File: src/rtl/mem_arbiter_if.sv
// Bundle of the instruction port, data port and backing-memory port
// around the unified memory arbiter.
// slave  : the arbiter's view (serves the CPU ports, drives the memory port)
// master : the surrounding system's view (CPU requesters plus memory model)
interface mem_arbiter_if;
    // instruction fetch port
    logic        i_req;
    logic [31:0] i_addr;
    logic        i_ready;
    logic [31:0] i_rdata;
    logic        i_err;
    // data access port
    logic        d_req;
    logic        d_we;
    logic [31:0] d_addr;
    logic [31:0] d_wdata;
    logic        d_ready;
    logic [31:0] d_rdata;
    logic        d_err;
    // backing memory port
    logic        m_req;
    logic        m_we;
    logic [31:0] m_addr;
    logic [31:0] m_wdata;
    logic        m_ack;
    logic [31:0] m_rdata;

    modport slave (
        input  i_req, i_addr,
        output i_ready, i_rdata, i_err,
        input  d_req, d_we, d_addr, d_wdata,
        output d_ready, d_rdata, d_err,
        output m_req, m_we, m_addr, m_wdata,
        input  m_ack, m_rdata
    );

    modport master (
        output i_req, i_addr,
        input  i_ready, i_rdata, i_err,
        output d_req, d_we, d_addr, d_wdata,
        input  d_ready, d_rdata, d_err,
        input  m_req, m_we, m_addr, m_wdata,
        output m_ack, m_rdata
    );
endinterface

File: src/rtl/mem_arbiter.sv
// Serialises instruction-fetch and data accesses onto one single-ported
// memory. Data wins ties unless it has already won STREAK_MAX times in a
// row while a fetch waited. A request the memory never acknowledges is
// retired with an error after TIMEOUT busy cycles. All outputs registered.
module mem_arbiter #(
    parameter int STREAK_MAX = 4,   // 1..15
    parameter int TIMEOUT    = 255  // 1..255
) (
    input  logic          clk,
    input  logic          reset,
    mem_arbiter_if.slave  bus
);
    typedef enum logic [1:0] {IDLE, BUSY, DONE} state_t;

    localparam logic [3:0] STREAK_LIM = 4'(STREAK_MAX);
    localparam logic [7:0] TMO_LAST   = 8'(TIMEOUT - 1);
    localparam logic       PORT_INST  = 1'b0;
    localparam logic       PORT_DATA  = 1'b1;

    state_t      state_q;
    logic        gnt_q;        // port that owns the memory
    logic [3:0]  streak_q;     // consecutive data grants with a fetch waiting
    logic [7:0]  tmo_q;        // busy cycles elapsed without an ack

    logic        m_req_q;
    logic        m_we_q;
    logic [31:0] m_addr_q;
    logic [31:0] m_wdata_q;
    logic        i_ready_q, d_ready_q;
    logic [31:0] i_rdata_q, d_rdata_q;
    logic        i_err_q, d_err_q;

    logic        grant_any_d;
    logic        grant_data_d;
    logic [3:0]  streak_d;
    logic        finish_d;
    logic [31:0] rdata_d;
    logic        err_d;

    // Grant decision and completion result, consumed by the FSM below
    always_comb begin
        grant_any_d  = bus.i_req | bus.d_req;
        // data only loses when a fetch is waiting and the streak is spent
        grant_data_d = bus.d_req & ~(bus.i_req & (streak_q >= STREAK_LIM));
        streak_d     = 4'd0;
        if (grant_data_d && bus.i_req) begin
            streak_d = (streak_q >= STREAK_LIM) ? STREAK_LIM : streak_q + 4'd1;
        end
        // an ack in the last allowed cycle still counts as success
        finish_d = bus.m_ack | (tmo_q == TMO_LAST);
        err_d    = ~bus.m_ack;
        rdata_d  = (bus.m_ack && !m_we_q) ? bus.m_rdata : 32'd0;
    end

    // Arbiter FSM with all outputs registered
    always_ff @(posedge clk) begin
        if (reset) begin
            state_q   <= IDLE;
            gnt_q     <= PORT_INST;
            streak_q  <= 4'd0;
            tmo_q     <= 8'd0;
            m_req_q   <= 1'b0;
            m_we_q    <= 1'b0;
            m_addr_q  <= 32'd0;
            m_wdata_q <= 32'd0;
            i_ready_q <= 1'b0;
            d_ready_q <= 1'b0;
            i_rdata_q <= 32'd0;
            d_rdata_q <= 32'd0;
            i_err_q   <= 1'b0;
            d_err_q   <= 1'b0;
        end else begin
            // ready is a single-cycle pulse
            i_ready_q <= 1'b0;
            d_ready_q <= 1'b0;
            case (state_q)
                IDLE: begin
                    if (grant_any_d) begin
                        gnt_q    <= grant_data_d;
                        streak_q <= streak_d;
                        tmo_q    <= 8'd0;
                        m_req_q  <= 1'b1;
                        state_q  <= BUSY;
                        if (grant_data_d) begin
                            m_addr_q  <= bus.d_addr;
                            m_we_q    <= bus.d_we;
                            m_wdata_q <= bus.d_wdata;
                        end else begin
                            m_addr_q  <= bus.i_addr;
                            m_we_q    <= 1'b0;
                            m_wdata_q <= 32'd0;
                        end
                    end
                end
                BUSY: begin
                    if (finish_d) begin
                        m_req_q <= 1'b0;
                        state_q <= DONE;
                        if (gnt_q == PORT_DATA) begin
                            d_ready_q <= 1'b1;
                            d_rdata_q <= rdata_d;
                            d_err_q   <= err_d;
                        end else begin
                            i_ready_q <= 1'b1;
                            i_rdata_q <= rdata_d;
                            i_err_q   <= err_d;
                        end
                    end else begin
                        tmo_q <= tmo_q + 8'd1;
                    end
                end
                DONE:    state_q <= IDLE;
                default: state_q <= IDLE;
            endcase
        end
    end

    assign bus.m_req   = m_req_q;
    assign bus.m_we    = m_we_q;
    assign bus.m_addr  = m_addr_q;
    assign bus.m_wdata = m_wdata_q;
    assign bus.i_ready = i_ready_q;
    assign bus.i_rdata = i_rdata_q;
    assign bus.i_err   = i_err_q;
    assign bus.d_ready = d_ready_q;
    assign bus.d_rdata = d_rdata_q;
    assign bus.d_err   = d_err_q;
endmodule

File: src/flat_wrapper.sv
// flat-port wrapper written by rule: the top's interface ports become plain ports
module mem_arbiter_flat 
#(
    parameter int STREAK_MAX = 4,           
    parameter int TIMEOUT    = 255           
)
  (clk, reset, bus_i_req, bus_i_addr, bus_i_ready, bus_i_rdata, bus_i_err, bus_d_req, bus_d_we, bus_d_addr, bus_d_wdata, bus_d_ready, bus_d_rdata, bus_d_err, bus_m_req, bus_m_we, bus_m_addr, bus_m_wdata, bus_m_ack, bus_m_rdata);
  mem_arbiter_if bus_i ();
  input  logic clk;
  input  logic reset;
  input wire logic [$bits(bus_i.i_req)-1:0] bus_i_req;
  input wire logic [$bits(bus_i.i_addr)-1:0] bus_i_addr;
  output wire logic [$bits(bus_i.i_ready)-1:0] bus_i_ready;
  output wire logic [$bits(bus_i.i_rdata)-1:0] bus_i_rdata;
  output wire logic [$bits(bus_i.i_err)-1:0] bus_i_err;
  input wire logic [$bits(bus_i.d_req)-1:0] bus_d_req;
  input wire logic [$bits(bus_i.d_we)-1:0] bus_d_we;
  input wire logic [$bits(bus_i.d_addr)-1:0] bus_d_addr;
  input wire logic [$bits(bus_i.d_wdata)-1:0] bus_d_wdata;
  output wire logic [$bits(bus_i.d_ready)-1:0] bus_d_ready;
  output wire logic [$bits(bus_i.d_rdata)-1:0] bus_d_rdata;
  output wire logic [$bits(bus_i.d_err)-1:0] bus_d_err;
  output wire logic [$bits(bus_i.m_req)-1:0] bus_m_req;
  output wire logic [$bits(bus_i.m_we)-1:0] bus_m_we;
  output wire logic [$bits(bus_i.m_addr)-1:0] bus_m_addr;
  output wire logic [$bits(bus_i.m_wdata)-1:0] bus_m_wdata;
  input wire logic [$bits(bus_i.m_ack)-1:0] bus_m_ack;
  input wire logic [$bits(bus_i.m_rdata)-1:0] bus_m_rdata;
  assign bus_i.i_req = bus_i_req;
  assign bus_i.i_addr = bus_i_addr;
  assign bus_i_ready = bus_i.i_ready;
  assign bus_i_rdata = bus_i.i_rdata;
  assign bus_i_err = bus_i.i_err;
  assign bus_i.d_req = bus_d_req;
  assign bus_i.d_we = bus_d_we;
  assign bus_i.d_addr = bus_d_addr;
  assign bus_i.d_wdata = bus_d_wdata;
  assign bus_d_ready = bus_i.d_ready;
  assign bus_d_rdata = bus_i.d_rdata;
  assign bus_d_err = bus_i.d_err;
  assign bus_m_req = bus_i.m_req;
  assign bus_m_we = bus_i.m_we;
  assign bus_m_addr = bus_i.m_addr;
  assign bus_m_wdata = bus_i.m_wdata;
  assign bus_i.m_ack = bus_m_ack;
  assign bus_i.m_rdata = bus_m_rdata;
  mem_arbiter #(.STREAK_MAX(STREAK_MAX), .TIMEOUT(TIMEOUT)) u_core (.clk(clk), .reset(reset), .bus(bus_i));
endmodule
File: config.mk
export PLATFORM = ihp-sg13g2
export DESIGN_NAME = mem_arbiter_flat
export DESIGN_NICKNAME = d
export VERILOG_FILES = /design/src/rtl/mem_arbiter_if.sv /design/src/rtl/mem_arbiter.sv /design/src/flat_wrapper.sv
export SDC_FILE = /design/constraint.sdc
export NUM_CORES = 1
export LEC_CHECK = 0
export ABC_AREA = 1
export BUFFER_PORTS_ARGS = -buffer_cell sg13g2_buf_2
export CAP_MARGIN = 5
export CORE_MARGIN = 20
export CORE_UTILIZATION = 45
export CTS_CLUSTER_SIZE = 4
export DETAILED_ROUTE_END_ITERATION = 10
export PLACE_DENSITY_LB_ADDON = 0.12
export SYNTH_ARGS = -nofsm -noshare
export SYNTH_HDL_FRONTEND = slang
export SYNTH_SLANG_ARGS = --single-unit
export TNS_END_PERCENT = 1
File: constraint.sdc
create_clock -name clk -period 1.6 [get_ports clk]
set_clock_uncertainty 0.15 [all_clocks]
set_input_delay 0.16 -clock clk [delete_from_list [all_inputs] [get_ports clk]]
set_output_delay 0.16 -clock clk [all_outputs]
set_load 0.01 [all_outputs]
### After elaboration in Yosys (flattened, before gate mapping)

Cells that the tools add are included.

| storage, ports and cells | value |
|---|---|
| flip-flop bits (word level) | 149 |
| bits of input ports | 134 |
| output and inout port bits | 134 |
| word-level logic and storage cells | 60 |

| operators by class | value |
|---|---|
| $add $sub $neg | 2 |
| $lt $le $gt $ge | 1 |
| equality and inequality tests | 5 |
| mux-type cells | 17 |
| bitwise operators | 9 |
| reduce and logical (&&, ||, !) cells | 12 |

Operators by type and width:

| kind | number |
|---|---|
| $mux W32 | 3 |
| $mux W8 | 2 |
| $pmux W8 S2 | 1 |
| $reduce_and A3 Y1 | 4 |
| $add A8 B1 Y8 const B | 1 |
| $eq A8 B8 Y1 const B | 1 |
| $mux W4 | 2 |
| $mux W1 | 5 |
| $not A1 Y1 | 5 |
| $add A4 B1 Y4 const B | 1 |
| $ge A4 B3 Y1 const B | 1 |
| $mux W2 | 2 |
| $ne A2 B1 Y1 const B | 2 |
| $pmux W2 S2 | 1 |
| $reduce_and A2 Y1 | 2 |
| $reduce_or A3 Y1 | 1 |
| $and A1 B1 Y1 | 2 |
| $eq A2 B1 Y1 const B | 1 |
| $logic_and A1 B1 Y1 | 2 |
| $logic_not A2 Y1 | 1 |
| $ne A2 B2 Y1 const B | 1 |
| $or A1 B1 Y1 | 2 |
| $pmux W1 S2 | 1 |
| $reduce_bool A2 Y1 | 1 |
| $logic_not A1 Y1 | 1 |

### Longest topological paths before layout

Gate-level depths: netlist of the first run.

| logic depth | value |
|---|---|
| depth after elaboration | 6 |
| depth in mapped cells | 12 |
| depth with buffers taken out | 9 |

### Worst setup path after synthesis of the first run

OpenSTA, ideal clock, no wires.

| timing | value |
|---|---|
| path type | register to register |
| from | reg u_core.tmo_q[2] |
| to | reg u_core.i_rdata_q[13], in the netlist u_core.bus.i_rdata[13] |
| setup time | 0.118 ns |
| arrival time | 0.908 ns |
| required time | 1.332 ns |
| path slack | 0.424 ns |
| stages on the path, launching flop included | 12 |
| buffers on the path | 3 |
| clock period less this slack | 1.176 ns |
| cell sequence | dfrbpq_1 nand2_1 nor2_2 nand2_2 nand2_2 buf_8 nand3_1 buf_8 buf_16 nand2b_2 nand2_2 nor2_2 |

| on the way | value |
|---|---|
| word-level cells in the longest chain between the ends | 3 |

Ends and longest elaborated chain:

| what | line | RTL |
|---|---|---|
| from (decl) | mem_arbiter.sv:23 | `logic [7:0] tmo_q;` |
| from (signal assigned) | mem_arbiter.sv:109 | `tmo_q <= tmo_q + 8'd1;` |
| $eq A8 B8 Y1 | mem_arbiter.sv:50 | `finish_d = bus.m_ack \| (tmo_q == TMO_LAST);` |
| $or A1 B1 Y1 | mem_arbiter.sv:50 |  |
| $reduce_and A3 Y1 (no source line) | -- |  |
| to (signal assigned) | mem_arbiter.sv:105 | `i_rdata_q <= rdata_d;` |
| to (decl) | mem_arbiter.sv:30 | `logic [31:0] i_rdata_q, d_rdata_q;` |

Every way passes these cells.
A chain may end at the register's enable or synchronous reset.

### Final worst setup path of the first run

| timing | value |
|---|---|
| from | reg u_core.streak_q[2] |
| to | reg u_core.m_addr_q[2], in the netlist u_core.bus.m_addr[2] |

| on the way | value |
|---|---|
| word-level cells in the longest chain between the ends | 5 |

Ends and longest elaborated chain:

| what | line | RTL |
|---|---|---|
| from (decl) | mem_arbiter.sv:22 | `logic [3:0] streak_q;` |
| from (signal assigned) | mem_arbiter.sv:80 | `streak_q <= streak_d;` |
| $ge A4 B3 Y1 | mem_arbiter.sv:44 | `grant_data_d = bus.d_req & ~(bus.i_req & (streak_q >= STREAK_LIM));` |
| $and A1 B1 Y1 | mem_arbiter.sv:44 |  |
| $not A1 Y1 | mem_arbiter.sv:44 |  |
| $and A1 B1 Y1 | mem_arbiter.sv:44 |  |
| $mux W32 | mem_arbiter.sv:84 | `if (grant_data_d) begin` |
| to (signal assigned) | mem_arbiter.sv:85 | `m_addr_q <= bus.d_addr;` |
| to (signal assigned) | mem_arbiter.sv:89 | `m_addr_q <= bus.i_addr;` |
| to (decl) | mem_arbiter.sv:27 | `logic [31:0] m_addr_q;` |

Every way passes these cells.

==> results of run 1 <==
[final timing paths]
kind	from	end	slack [ps]	cells after the start
setup / recovery	u_core.streak_q[2]	u_core.bus.m_addr[2]	50	6
hold / removal	bus_m_rdata[6]	u_core.bus.i_rdata[6]	20	5
setup reg to reg	u_core.streak_q[2]	u_core.bus.m_addr[2]	50	6
hold reg to reg	u_core.bus.i_err	u_core.bus.i_err	150	2
[per-stage QoR]
step	instance area [um2]	cells	setup WS, ps	TNS (ps)
after global routing	20600	1465	-7.29	-12.1
final	20600	1465	45.7	0
after global placement	16800	1266	217	0
after detailed placement	16800	1266	182	0
after floorplan	14300	955	424	0
after CTS	20600	1461	14.0	0
[metal layers]
metal | up-vias | wire (um) | global-route usage [%]
Metal4 | 8 | 1300 | 0.416
Metal5 | - | 89 | 0.0466
Metal1 | 3947 | - | -
Metal3 | 234 | 16400 | 17.3
Metal2 | 3536 | 19600 | 27.4
[placed cells by master, fill, tap and decap left out, drive strengths merged]
cell type | synthesis | layout
buf | 66 | 430
nand2 | 156 | 156
nor2 | 156 | 156
tiehi | 1 | 148
dfrbpq | 148 | 148
dlygate4sd3 | 0 | 134
a21oi | 83 | 83
nand4 | 39 | 39
o21ai | 35 | 35
a22oi | 33 | 33
inv | 19 | 31
nor2b | 27 | 27
nand2b | 26 | 26
nand3 | 11 | 11
nor3 | 5 | 5
and2 | 2 | 2
or2 | 1 | 1
[where the power goes]
group          switching, mW  internal [mW]
sequential            0.0835           5.29
clock                   1.29           2.98
combinational          0.643          0.606
total                   2.01           8.88
[worst min-delay path: stages]
cell and delay [ps]:
buf_2 60, nand2_1 60, nand4_1 130, nand2_1 60, nor2_1 30
[area by class of cell]
cell class                      instances  area, um2  share of cell area [%]
Clock inverter                         12       65.3                   0.317
Tie cell                              148       1070                    5.21
Timing Repair Buffer                  515       5520                    26.8
Clock buffer                           49       1500                    7.29
Inverter                               19        136                   0.660
Multi-Input combinational cell        574       5070                    24.6
Sequential cell                       148       7250                    35.2
[state kept, by name, summed over array words and instances, names as in the netlist, 2 cells and up]
| signal | count |
|---|---|
| u_core.bus.d_rdata | 32 |
| u_core.bus.i_rdata | 32 |
| u_core.bus.m_addr | 32 |
| u_core.bus.m_wdata | 32 |
| u_core.state_q | 2 |
| u_core.streak_q | 3 |
| u_core.tmo_q | 8 |
[kinds of logic (layout without fill, tap and decap cells)]
logic type / count (synthesis) / after routing / share of synthesized area (%)
buf+inv: 85 / 595 / 6.89
flops: 148 / 148 / 54.8
simple gates: 423 / 423 / 27.4
other cells: 1 / 148 / 0.0549
compound gates: 151 / 151 / 10.8
[cell usage after synthesis (2+ instances only)]
cell type / count / area (um2)
a21oi_1: 82 / 744
inv_1: 14 / 76.2
buf_2: 28 / 254
buf_8: 5 / 118
nand2_1: 141 / 1020
buf_1: 23 / 167
inv_8: 2 / 36.3
nand4_1: 39 / 425
nand3_1: 11 / 99.8
o21ai_1: 35 / 318
nor2b_1: 15 / 136
nor2_2: 34 / 370
inv_2: 3 / 21.8
nand2_2: 15 / 163
nor2b_2: 12 / 152
nand2b_2: 11 / 160
nor2_1: 122 / 885
dfrbpq_1: 148 / 7250
a22oi_1: 33 / 358
nand2b_1: 15 / 136
buf_16: 3 / 136
nor3_1: 5 / 45.4
buf_4: 7 / 102
and2_1: 2 / 18.1
[what timing repair did]
action / 4_1_cts / 5_1_grt
endpoints found under the hold margin: 126 / 0
setup endpoints to repair: 0 / 5
hold buffers: 134 / 0
setup buffers: 0 / 4
gates resized for setup: 0 / 9
==> impl_results.md, run 1 <==
* Status: complete, but fails checks
* Failing checks: fanout limit
* Yosys cell types at 27
* Crit-path max FO at 5
* Die Ht at 211 um
* Worst hold margin at 17.0 ps
* Initial antenna violation count at 0
* WL/cell at 25.6 um
* First-pass GRT wire length at 56200 um
* CTS clk-pin slew, worst paths at 30 ps
* Delay-heaviest family, CP: buffers and inverters
* Startpoint Class: flip-flop
* CTS tree: done
* Vias in the first global route at 8108
* Avg Cell Area, Syn at 16.4 um2
* Site row count at 44
* CTS Sinks at 148
* Max Transition Viols Final at 0
* YS warnings at 1
* Clock H-tree levels at 5
* Syn Std Cell Area at 0.0132 mm2
* Cell mode on critical path: dlygate4sd3_1
* Fill cell count at 1267
* Seq/Total Area, Yosys at 54.8%
* Final setup vio count at 0
* Crit-path max cell delay at 390 ps
* Detailed Route Iter0 Violations at 482
* Ant diodes at 0
* Slew @ Worst Pin at 217 ps
* Worst Path Buf+Inv at 3
* Synthesis-to-layout area growth at 55.9%
* Die W at 211 um
* Core area at 0.0284 mm2
* Largest net degree at the start of global routing at 17
* Max Buffers Root-to-Sink at 3
* Max Cap Viol at 0
* WL final at 37400 um
* Max-fanout violation count at 1
* Fin nets at 1589
* Fin crit period at 1550 ps
* CP endpoint kind: flip-flop
* Initial Util at 46.5%
* CTS root buffer: buf_8
* Kind of critical path: flip-flop to flip-flop
* Critical-path cell list: a21oi_2, buf_8, nand2_1, dlygate4sd3_1, a21oi_1, dlygate4sd3_1
* Port Buffers at 267
* GRT overflow at 0
* Share of cells above drive strength 1 at 28.1%
* Pwr Density at 528 mW/mm2
* Peak VDD IR at 11.9 mV
* Num tapcells at 0
* CP Data Required Time at 1700 ps
* Post-synthesis register bit count at 148
* CP arrival at 1650 ps
* Endpoints failing hold at 0
* CP max-delay cell: dlygate4sd3_1
* Total power at 10.9 mW
* Clk Latency, worst-skew pair at 370 ps
* Gpl congestion at 0.613
* Num CTS Buffers at 49
* Period utilization at 97.1%
* Post-Syn Instances at 808
* Max Fclk at 643 MHz
* HPWL Detailed at 25800 um
* Worst min path class: primary input to flip-flop
* TritonRoute pass-1 iters at 4
* Io pins at 268
* # DRC at 0
* Pleak at 667 nW
* GRT Total Usage at 11.0%
* DR vias at 7725
* Max_slew headroom at 91.3%
* Post-route ant nets at 0
* Top_reg_cell synth: dfrbpq_1
* Die area at 0.0447 mm2
* Fin util at 72.6%
* Vias per std cell at 5.27
Note: power is estimated with default switching activity, not from simulation.
==> run 2, diff against run 1 <==
--- a/config.mk
+++ b/config.mk
@@ -8,6 +8,7 @@
 export ABC_AREA = 1
 export BUFFER_PORTS_ARGS = -buffer_cell sg13g2_buf_2
 export CAP_MARGIN = 5
+export CORE_ASPECT_RATIO = 0.8
 export CORE_MARGIN = 20
 export CORE_UTILIZATION = 45
 export CTS_CLUSTER_SIZE = 4
==> run 2 against run 1 <==
- the flow still finishes with violations (fanout limit)
- cell area rose by 0.40%
- sequential power barely moved
- setup slack got worse by 19 ps
- count of clock-buffer cells in the layout did not move
- sequential share of layout area fell by 0.15 points
- utilization rose by 0.77 points
- register-to-register slack got worse by 20 ps
- largest cell class unchanged
- non-clock buffer count did not move
- die area rose by 0.19%
- critical path depth fell by 1
- fmax fell by 1.2%
- first-iteration DRC count fell by 0.62%
==> impl_results.md, run 2 (same netlist as run 1, synthesis figures left out) <==
* Fin nets at 1589 (unchanged)
* Die area at 0.0448 mm2 (+0.19%)
* GRT overflow at 0 (unchanged)
* Largest net degree at the start of global routing at 17 (unchanged)
* Site row count at 39 (-11%)
* Detailed Route Iter0 Violations at 479 (-0.62%)
* Clk Latency, worst-skew pair at 370 ps (about the same)
* HPWL Detailed at 26600 um (+3.2%)
* WL final at 38600 um (+3.0%)
* GRT Total Usage at 11.3% (+0.25 points)
* First-pass GRT wire length at 57400 um (+2.1%)
* Initial antenna violation count at 0 (unchanged)
* # DRC at 0 (unchanged)
* Final setup vio count at 0 (unchanged)
* Wl on Metal2 at 20900 um (+6.3%)
* Max Transition Viols Final at 0 (unchanged)
* WL Metal4 at 1490 um (+15%)
* CP endpoint kind: flip-flop
* Clock H-tree levels at 5 (unchanged)
* Endpoints failing hold at 0 (unchanged)
* Worst min path class: primary input to flip-flop
* Worst Path Buf+Inv at 2 (-1)
* Ant diodes at 0 (unchanged)
* Startpoint Class: flip-flop
* Crit-path max FO at 7 (+2)
* Peak VDD IR at 6.92 mV (-42%)
* CTS root buffer: buf_8
* Core area at 0.0282 mm2 (-0.66%)
* Failing checks: fanout limit
* Vias in the first global route at 7911 (-2.4%)
* Pleak at 657 nW (-1.5%)
* Die W at 232 um (+9.6%)
* Commonest non-fill, non-tap cell in the layout: buf_2
* Share of cells above drive strength 1 at 28.8% (+0.75 points)
* Max Cap Viol at 0 (unchanged)
* Max Fclk at 636 MHz (-1.2%)
* Synthesis-to-layout area growth at 56.5%
* Port Buffers at 267 (unchanged)
* CP max-delay cell: dlygate4sd3_1
* Kind of critical path: flip-flop to flip-flop
* Pwr Density at 530 mW/mm2 (+0.38%)
* Slew @ Worst Pin at 289 ps (+71.9 ps)
* Crit-path max cell delay at 400 ps (about the same)
* CP Data Required Time at 1700 ps (about the same)
* Most frequent cells in the layout: buf_2, dfrbpq_1, tiehi
* Initial Util at 46.8% (+0.31 points)
* Vias per std cell at 5.27 (about the same)
* Max_slew headroom at 88.5% (-2.9 points)
* Fin crit period at 1570 ps (+19.2 ps)
* Period utilization at 98.3% (+1.2 points)
* Max-fanout violation count at 1 (unchanged)
* Status: complete, but fails checks
* Gpl congestion at 0.604 (-1.5%)
* Wire length on Metal3 at 16200 um (-1.4%)
* Max Buffers Root-to-Sink at 3 (unchanged)
* Num tapcells at 0 (unchanged)
* Die Ht at 193 um (-8.6%)
* Worst hold margin at 18.9 ps (+1.94 ps)
* Critical-path cell list: a21oi_2, nand2_1, dlygate4sd3_1, a21oi_1, dlygate4sd3_1
* CTS tree: done
* Fin util at 73.3% (+0.77 points)
* RSZ-0062 raised after global routing: true
* WL/cell at 26.3 um (+3.0%)
* Total power at 11.0 mW (+0.78%)
* Post-route ant nets at 0 (unchanged)
* CTS clk-pin slew, worst paths at 30 ps (about the same)
* TritonRoute pass-1 iters at 5 (+1)
* Num CTS Buffers at 49 (unchanged)
* Io pins at 268 (unchanged)
* CP arrival at 1670 ps (+20 ps)
* Cell mode on critical path: dlygate4sd3_1
* Delay-heaviest family, CP: buffers and inverters
* CTS Sinks at 148 (unchanged)
* Post-CTS Setup Repair Bufs at 0 (unchanged)
* DR vias at 7719 (-0.078%)
run 2: cell types whose count changed in the layout (fill, tap and decap cells not counted), sizes merged:
cell,change
buf,-5
dlygate4sd3,+5
run 2: power breakdown:
part	switching [mW]	total (mW)	internal, mW
clock	1.34	4.33	2.99
combinational	0.646	1.28	0.629
sequential	0.0851	5.38	5.29
total	2.07	11.0	8.90
run 2: cell type report:
class / count / area [um2]
fillers: 1226 / 7530
flip-flops and latches: 148 / 7250
repair buffers: 515 / 5600
multi-input cells: 574 / 5070
clock buffers: 49 / 1500
tie cells: 148 / 1070
inverters: 19 / 134
clock inverters: 12 / 65.3
run 2: per-layer routing:
| layer | vias to the layer above | share of wire [%] | global-route usage [%] |
|---|---|---|---|
| Metal5 | - | 0.036 | 0 |
| Metal3 | 222 | 42 | 16.9 |
| Metal2 | 3539 | 54 | 29.4 |
| Metal1 | 3954 | - | - |
| Metal4 | 4 | 3.9 | 0.310 |
run 2: tightest hold or removal path, cell delays in order:
cell and delay, ps:
buf_2 50, nand2_1 80, nand4_1 80, nand2_1 50, nor2_1 50
run 2: final timing paths:
| path | endpoint | startpoint | slack, ps | cells after the start |
|---|---|---|---|---|
| setup / recovery | u_core.bus.m_addr[3] | u_core.streak_q[2] | 30 | 5 |
| hold / removal | u_core.bus.i_rdata[0] | bus_m_rdata[0] | 20 | 5 |
| setup reg to reg | u_core.bus.m_addr[3] | u_core.streak_q[2] | 30 | 5 |
| hold reg to reg | u_core.bus.d_err | u_core.bus.d_err | 160 | 2 |
run 2: per-stage QoR:
stage,std cells,setup WS (ps),setup TNS [ps],area (um2)
2_1_floorplan,955,424,0,14300
3_3_place_gp,1265,106,0,16800
3_5_place_dp,1265,117,0,16800
4_1_cts,1465,8.74,0,20700
5_1_grt,1465,-16.2,-35.4,20700
6_report,1465,26.5,0,20700
run 2: what timing repair did:
item                                    CTS  global route
resized for setup                         0            17
endpoints found under the hold margin   132             0
hold buffers                            139             0
endpoints found under the setup margin    0            25
==> run 3, diff against run 2 <==
--- a/config.mk
+++ b/config.mk
@@ -14,6 +14,7 @@
 export CTS_CLUSTER_SIZE = 4
 export DETAILED_ROUTE_END_ITERATION = 10
 export PLACE_DENSITY_LB_ADDON = 0.12
+export SETUP_SLACK_MARGIN = 0.1
 export SYNTH_ARGS = -nofsm -noshare
 export SYNTH_HDL_FRONTEND = slang
 export SYNTH_SLANG_ARGS = --single-unit
==> run 3 against run 2 <==
- the flow still finishes with violations (fanout limit)
- final cell count unchanged
- critical path depth up 5
- largest cell class unchanged
- sequential share of layout area up 0.083 points
==> impl_results.md, run 3 (same netlist as run 1, synthesis figures left out) <==
* Status: complete, but fails checks
* Failing checks: fanout limit
* Largest net degree at the start of global routing at 17 (unchanged)
* Vias per std cell at 5.30 (+0.60%)
* Setup TNS Final at 0 ps (unchanged)
* Critical-path cell list: dlygate4sd3_1, buf_2, inv_1, nand2b_1, nand2_1, buf_2, buf_1, buf_1, a22oi_1, nor2_1
* Startpoint Class: primary input
* Sw Pwr at 2.07 mW (-0.36%)
* Clock H-tree levels at 5 (unchanged)
* Fin nets at 1589 (unchanged)
* CP Data Required Time at 1690 ps (about the same)
* Vias in the first global route at 7963 (+0.66%)
* WL final at 39100 um (+1.3%)
* Crit-path max FO at 8 (+1)
* Io pins at 268 (unchanged)
* Commonest non-fill, non-tap cell in the layout: buf_2
* Ant diodes at 0 (unchanged)
* Final setup vio count at 0 (unchanged)
* Site row count at 39 (unchanged)
* Port Buffers at 267 (unchanged)
* Max Buffers Root-to-Sink at 3 (unchanged)
* Die area at 0.0448 mm2 (unchanged)
* Post-route ant nets at 0 (unchanged)
* Most frequent cells in the layout: buf_2, dfrbpq_1, tiehi
* Internal power at 8.88 mW (-0.31%)
* Sequential power share at 49.1% (about the same)
* Share of cells above drive strength 1 at 28.2% (-0.61 points)
* Clock share of power at 39.5% (about the same)
* Synthesis-to-layout area growth at 56.1%
* # DRC at 0 (unchanged)
* Period utilization at 93.6% (-4.7 points)
* Comb power frac at 11.4% (-0.2 points)
* CTS Sinks at 148 (unchanged)
* Final WS setup at 102 ps (+75.9 ps)
* Initial antenna violation count at 0 (unchanged)
* Endpoints failing hold at 0 (unchanged)
* Detailed Route Iter0 Violations at 494 (+3.1%)
* Die W at 232 um (unchanged)
* Slew @ Worst Pin at 275 ps (-14.4 ps)
* DP Worst Slack at 117 ps (unchanged)
* CP max-delay cell: dlygate4sd3_1
* Switching Fraction at 18.9% (about the same)
* First-pass GRT wire length at 58100 um (+1.2%)
* HPWL Detailed at 26600 um (unchanged)
* Peak VDD IR at 6.51 mV (-6.0%)
* CTS clk-pin slew, worst paths at 30 ps (about the same)
* GRT overflow at 0 (unchanged)
* Crit. Startpoint: bus_d_req
* RSZ-0062 raised after global routing: true
* Worst min path class: primary input to flip-flop
* GRT Total Usage at 11.4% (+0.17 points)
* CP arrival at 1590 ps (-80 ps)
* Crit-path max cell delay at 370 ps (-30 ps)
* Max Cap Viol at 0 (unchanged)
* Die Ht at 193 um (unchanged)
* Core area at 0.0282 mm2 (unchanged)
* TritonRoute pass-1 iters at 4 (-1)
* Hold_sp: bus_m_rdata[0]
* CP endpoint kind: flip-flop
* Max Fclk at 668 MHz (+5.1%)
* Critical R2R Launch: u_core.tmo_q[2]
* WL/cell at 26.7 um (+1.3%)
* Total power at 10.9 mW (-0.32%)
* Pleak at 660 nW (+0.34%)
* Clk Latency, worst-skew pair at 370 ps (about the same)
* Gpl congestion at 0.604 (unchanged)
* Max-fanout violation count at 1 (unchanged)
* Num tapcells at 0 (unchanged)
* Initial Util at 46.8% (unchanged)
* Fin crit period at 1500 ps (-75.9 ps)
* CTS tree: done
* Num CTS Buffers at 49 (unchanged)
* Max Transition Viols Final at 0 (unchanged)
* Kind of critical path: primary input to flip-flop
* DR vias at 7765 (+0.60%)
* Max_slew headroom at 89.0% (+0.57 points)
* Pwr Density at 530 mW/mm2 (about the same)
* CTS root buffer: buf_8
run 3: cell count changes in the layout (fill, tap and decap cells not counted):
| cell | previous run | this run |
|---|---|---|
| buf_1 | 84 | 93 |
| buf_2 | 283 | 278 |
| buf_4 | 6 | 4 |
| dlygate4sd3_1 | 139 | 137 |
| nand2_1 | 140 | 141 |
| nand2_2 | 16 | 15 |
| nor2_1 | 120 | 121 |
| nor2_2 | 36 | 35 |
run 3: layout make-up:
cell class / instances / area, um2
clock buffer: 49 / 1500
clock inverter: 12 / 65.3
fill: 1226 / 7580
inverter: 19 / 134
multi-input combinational: 574 / 5060
sequential: 148 / 7250
tie: 148 / 1070
timing repair buffer: 515 / 5560
run 3: final timing paths:
path / endpoint / slack [ps] / cells past startpoint
max: u_core.bus.m_wdata[8] / 100 / 10
min: u_core.bus.i_rdata[0] / 20 / 5
max reg2reg: u_core.bus.d_rdata[28] / 190 / 10
min reg2reg: u_core.streak_q[1] / 140 / 2
run 3: stage by stage:
stage	hold WS (ps)	instance area (um2)	std cells	util, %
after floorplan	116	14300	955	-
after global placement	134	16800	1265	59.6
after detailed placement	139	16800	1265	59.6
after CTS	9.46	20600	1463	73.1
after global routing	31.0	20700	1465	73.2
final	18.6	20700	1465	73.2
run 3: worst max-delay path, delay by kind of cell:
family | cells | cell delay [ps]
buf+inv | 6 | 1080
simple gates | 3 | 220
compound gates | 1 | 120
run 3: layer usage:
layer	vias up	global-route usage, %	wire length [um]
Metal1	3955	-	-
Metal2	3553	29.4	20700
Metal3	253	17.0	16300
Metal4	4	1.01	2050
Metal5	-	0	15
run 3: power groups by stage:
| stage | clock network (mW) | logic (mW) | registers, mW |
|---|---|---|---|
| after floorplan | 0 | 0.535 | 5.43 |
| after global placement | 0 | 0.983 | 5.41 |
| after detailed placement | 0 | 0.993 | 5.41 |
| after CTS | 4.32 | 1.21 | 5.37 |
| after global routing | 4.53 | 1.36 | 5.39 |
| final | 4.32 | 1.25 | 5.38 |
run 3: what timing repair did:
action                                 4_1_cts  5_1_grt
setup buffers                                0        2
endpoints found under the hold margin      132        0
hold buffers                               137        0
gates resized for setup                      1        5
setup endpoints to repair                    1       81
